`config.mk`:
```
export PLATFORM = ihp-sg13g2
export DESIGN_NAME = fetch_sequencer
export DESIGN_NICKNAME = d
export VERILOG_FILES = /design/src/rtl/fetch_sequencer.sv
export SDC_FILE = /design/constraint.sdc
export NUM_CORES = 1
export LEC_CHECK = 0
export ABC_AREA = 1
export BUFFER_PORTS_ARGS = -buffer_cell sg13g2_buf_4
export CAP_MARGIN = 20
export CORE_ASPECT_RATIO = 1.2
export CORE_UTILIZATION = 45
export DETAILED_ROUTE_END_ITERATION = 6
export PLACE_DENSITY_LB_ADDON = 0.12
export SLEW_MARGIN = 20
export SYNTH_ARGS = -nofsm -noshare
export SYNTH_HDL_FRONTEND = slang
export SYNTH_SLANG_ARGS = --single-unit
```
`constraint.sdc`:
```
create_clock -name clk -period 2.63 [get_ports clk]
set_clock_uncertainty 0.05 [all_clocks]
set_input_delay 0.1315 -clock clk [delete_from_list [all_inputs] [get_ports clk]]
set_output_delay 0.1315 -clock clk [all_outputs]
set_load 0.05 [all_outputs]
```
`src/rtl/fetch_sequencer.sv`:
```
// Instruction-fetch sequencer: owns the PC, fetches start_addr..stop_addr (inclusive, wrapping)
// over a req/ack memory handshake and hands each word to decode over a valid/stall handshake.
module fetch_sequencer #(
    parameter int ADDR_W  = 8,
    parameter int INSTR_W = 16
) (
    input  logic               clk,
    input  logic               reset,
    input  logic               start,
    input  logic               abort,
    input  logic [ADDR_W-1:0]  start_addr,
    input  logic [ADDR_W-1:0]  stop_addr,
    output logic               imem_req,
    output logic [ADDR_W-1:0]  imem_addr,
    input  logic               imem_ack,
    input  logic [INSTR_W-1:0] imem_data,
    input  logic               stall,
    output logic               instr_valid,
    output logic [INSTR_W-1:0] instr,
    output logic [ADDR_W-1:0]  instr_pc,
    output logic               busy,
    output logic               done,
    output logic [ADDR_W-1:0]  fetch_cnt
);

    typedef enum logic [1:0] {IDLE, REQ, HOLD, DONE} state_t;

    state_t            state;
    logic [ADDR_W-1:0] last;

    // imem_addr doubles as the PC register, so the address is registered by construction.
    // NOTE: every state/output register uses non-blocking assignment so all of them update
    // from the same pre-edge values; blocking here would create order-dependent races.
    always_ff @(posedge clk) begin
        if (!reset) begin
            state       <= IDLE;
            last        <= '0;
            imem_req    <= 1'b0;
            imem_addr   <= '0;
            instr_valid <= 1'b0;
            instr       <= '0;
            instr_pc    <= '0;
            busy        <= 1'b0;
            done        <= 1'b0;
            fetch_cnt   <= '0;
        end else if (abort && state != IDLE) begin
            // A coincident ack is dropped; fetch_cnt keeps the count reached so far.
            state       <= IDLE;
            imem_req    <= 1'b0;
            instr_valid <= 1'b0;
            busy        <= 1'b0;
            done        <= 1'b0;
        end else begin
            case (state)
                IDLE: begin
                    if (start) begin
                        state     <= REQ;
                        imem_addr <= start_addr;
                        last      <= stop_addr;
                        fetch_cnt <= '0;
                        imem_req  <= 1'b1;
                        busy      <= 1'b1;
                    end
                end
                REQ: begin
                    if (imem_ack) begin
                        state       <= HOLD;
                        instr       <= imem_data;
                        instr_pc    <= imem_addr;
                        instr_valid <= 1'b1;
                        imem_req    <= 1'b0;
                    end
                end
                HOLD: begin
                    if (!stall) begin
                        fetch_cnt   <= fetch_cnt + ADDR_W'(1);
                        instr_valid <= 1'b0;
                        if (imem_addr == last) begin
                            state <= DONE;
                            done  <= 1'b1;
                        end else begin
                            state     <= REQ;
                            imem_addr <= imem_addr + ADDR_W'(1);
                            imem_req  <= 1'b1;
                        end
                    end
                end
                DONE: begin
                    state <= IDLE;
                    done  <= 1'b0;
                    busy  <= 1'b0;
                end
                default: state <= IDLE;
            endcase
        end
    end

endmodule

```
==> results_dict.tcl <==
set metrics [dict create \
    tritoncts "done" \
    switching_share_pct 26.41 \
    combPwrFrac_pct 24.1 \
    internal_power_w 0.001563 \
    cp_max_fo 8 \
    clk_pin_slew_worst_paths_ns 0.06 \
    cp-start-kind "register" \
    fin_crit_ns 1.529 \
    die-area_mm2 0.01930 \
    cts.repair.resized 0 \
    area_growth_pct 35.20 \
    via_count 2395 \
    min_to "last[3]$_SDFFE_PN0P_" \
    tightest_slew_ns 0.2695 \
    vias_per_cell 5.063 \
    fmax_mhz 654.0 \
    slew-limit-headroom_pct 89.25 \
    n_fill_cell 572 \
    gp_congestion 0.5085 \
    avgSynthCellArea_um2 14.97 \
    finalSetupViolCount 0 \
    crit_path_max_incr_delay_ns 0.24 \
    initial_utilization_pct 47.03 \
    rsz0062_at_grt "false" \
    drt_iter0_markers 97 \
    grt_antenna_before_repair 0 \
    wl_metal2_um 5542 \
    clkPwrFrac_pct 14.4 \
    grt_usage_pct 7.399 \
    p_seq_share_pct 61.5 \
    wl_metal4_um 321 \
    r2r-start "state[0]$_SDFFE_PP0P_" \
    yosysTopAreaCell "dfrbpq_1" \
    nets 511 \
    grt_pass1_vias 2483 \
    reg2reg_to "instr_pc[4]$_SDFFE_PN0P_" \
    drt-total-wl_um 9873 \
    taps 0 \
    hold_viol 0 \
    r2r_cells 10 \
    drv_fanout 0 \
    io_pins 82 \
    drive_gt1_share_pct 21.35 \
    maxCapViolCount 0 \
    cp_cell_sequence "inv_1, nor2_1, inv_1, nor2_1, nand2_1, buf_1, buf_1, buf_1, o21ai_1, a21oi_1" \
    numPortBuffers 81 \
    pwr_density_cell_mw_per_mm2 324.0 \
    cts_hold_buf 0 \
    clock_path_buffers 2 \
    dp_hpwl_um 8207 \
    tns_ns 0 \
    cts-root-buf "buf_4" \
    rrSetupSlack_ns 1.10 \
    placementRows 29 \
    status "finished clean" \
    crit_required_ns 2.69 \
    syn_inst 324 \
    grt_overflow_total 0 \
    leakage_nw 268.9 \
    netlist_area_mm2 0.004850 \
    cpMostUsedCell "buf_1" \
    ys_warn_count 1 \
    insertedDiodeCount 0 \
    hold-path-cell-count 3 \
    p_total_w 0.002125 \
    cts_setup_buffers 0 \
    crit_type "reg -> reg" \
    ys_ff_latch 54 \
    cts_buffers 9 \
    drtPass1Iterations 4 \
    clock_sinks 54 \
    route.detailed.drc 0 \
    maxSlewViolCount 0 \
    grt_pass1_wl_um 15820 \
    cp-end-kind "register" \
    netlist.area_leader.share_pct 54.55 \
    arrival_ns 1.59 \
    postRouteAntennaNets 0 \
    p_switching_w 0.0005611 \
    die_w_um 129.8 \
    wl_metal3_um 4009 \
    period_share_pct 58.14 \
    worstHoldStart "stop_addr[3]" \
    hold_class "in -> reg" \
    ctsHtreeMaxLevel 3 \
    peakVddDrop_mv 2.704 \
    clk_latency_ns 0.24 \
    synth_area_leaders "dfrbpq_1 55%, o21ai_1 8.4%, a21oi_1 8.2%, inv_1 6.6%, nand2_1 5.5%" \
    core_area_mm2 0.01031 \
    grt_max_degree 9 \
    synth.yosys.seq_area_share_pct 54.55 \
    wire_per_inst_um 20.87 \
    fp.dieH_um 148.7 \
    yosysUniqueCellTypes 25 \
    slowest_stage "dfrbpq_1" \
]
layer usage:
layer	global-route usage (%)	part of all wire, %	vias to the layer above
Metal2	20.28	56	1020
Metal5	0	0	-
Metal3	10.60	41	59
Metal1	-	-	1316
Metal4	0.1497	3.3	0
sequential cells by signal (all words and copies together), names as in the netlist:
signal	cells
instr_valid	1
state	2
instr_pc	8
busy	1
done	1
fetch_cnt	8
last	8
instr	16
imem_req	1
imem_addr	8
synth_stat cells:
| library cell | number |
|---|---|
| inv_1 | 59 |
| dfrbpq_1 | 54 |
| o21ai_1 | 45 |
| a21oi_1 | 44 |
| nand2_1 | 37 |
| nor2_1 | 28 |
| nand3_1 | 9 |
| xnor2_1 | 7 |
| buf_1 | 6 |
| nor2b_1 | 6 |
| nor3_1 | 6 |
| nor2_2 | 5 |
| buf_2 | 4 |
| nand2_2 | 2 |
| nor3_2 | 2 |
| a21oi_2 | 1 |
| a221oi_1 | 1 |
| a22oi_1 | 1 |
| buf_8 | 1 |
| inv_2 | 1 |
| nand2b_1 | 1 |
| nand3b_1 | 1 |
| or2_1 | 1 |
| tiehi | 1 |
| xor2_1 | 1 |
power groups by stage:
stage	Clock [W]	Combinational [W]	Sequential, W
finish	0.000306	0.000512	0.00131
global route	0.000347	0.000563	0.00132
CTS	0.000315	0.000516	0.00131
detailed placement	0	0.000514	0.00132
global placement	0	0.000507	0.00132
floorplan	0	0.000231	0.00142
worst max-delay path: cells and delay by family, from the launching register on:
kind                   cells  cell delay (ns)
DFF                        1             0.24
and+or+nand+nor            3             0.39
buffers and inverters      5             0.56
AOI/OAI and AO/OA          2             0.17
metrics by stage:
stage,area (um^2),setup slack [ns],hold slack [ns],cells,utilization [%]
2_1_floorplan,5235,1.371,0.1919,377,-
3_3_place_gp,6416,1.195,0.2272,462,62.21
3_5_place_dp,6416,1.101,0.2313,462,62.21
4_1_cts,6557,1.069,0.01403,473,63.58
5_1_grt,6557,0.8810,0.007569,473,63.58
6_report,6557,1.101,0.02378,473,63.58
placed cells by master, fill, tap and decap left out, drive strengths merged:
| cell | synthesis | layout |
|---|---|---|
| nand2 | 39 | 39 |
| nor3 | 8 | 8 |
| or2 | 1 | 1 |
| nand3b | 1 | 1 |
| nor2 | 33 | 33 |
| nor2b | 6 | 6 |
| xnor2 | 7 | 7 |
| a221oi | 1 | 1 |
| o21ai | 45 | 45 |
| a21oi | 45 | 45 |
| dfrbpq | 54 | 54 |
| inv | 60 | 62 |
| nand2b | 1 | 1 |
| a22oi | 1 | 1 |
| buf | 11 | 105 |
| xor2 | 1 | 1 |
| tiehi | 1 | 54 |
| nand3 | 9 | 9 |
layout make-up:
type                    count  area, um^2  area share, %
multi-input cells         198        1765          26.92
clock buffers               9       130.6          1.992
clock inverters             2       10.89         0.1660
flip-flops and latches     54        2645          40.34
repair buffers             96        1285          19.59
tie cells                  54       391.9          5.977
inverters                  60       328.4          5.008
worst max path at each step:
| stage | from | endpoint | slack (ns) | cells after the start |
|---|---|---|---|---|
| after floorplan | imem_addr[0]$_SDFFE_PN0P_ | imem_addr[6]$_SDFFE_PN0P_ | 1.37 | 7 |
| after global placement | state[0]$_SDFFE_PP0P_ | instr_pc[7]$_SDFFE_PN0P_ | 1.19 | 10 |
| after detailed placement | state[0]$_SDFFE_PP0P_ | instr_pc[7]$_SDFFE_PN0P_ | 1.10 | 10 |
| after CTS | state[0]$_SDFFE_PP0P_ | instr_pc[4]$_SDFFE_PN0P_ | 1.07 | 10 |
| after global routing | state[0]$_SDFFE_PP0P_ | instr_pc[7]$_SDFFE_PN0P_ | 0.88 | 10 |
| final | state[0]$_SDFFE_PP0P_ | instr_pc[4]$_SDFFE_PN0P_ | 1.10 | 10 |
logic make-up (layout without fill, tap and decap cells):
group	Yosys count	in the layout	synth area share, %
buffers and inverters	71	167	8.904
other	1	54	0.1496
AO/OA/AOI/OAI	92	92	17.47
XOR/XNOR	8	8	2.394
AND/OR/NAND/NOR	98	98	16.54
flip-flops	54	54	54.55
Note: power is estimated with default switching activity, not from simulation.
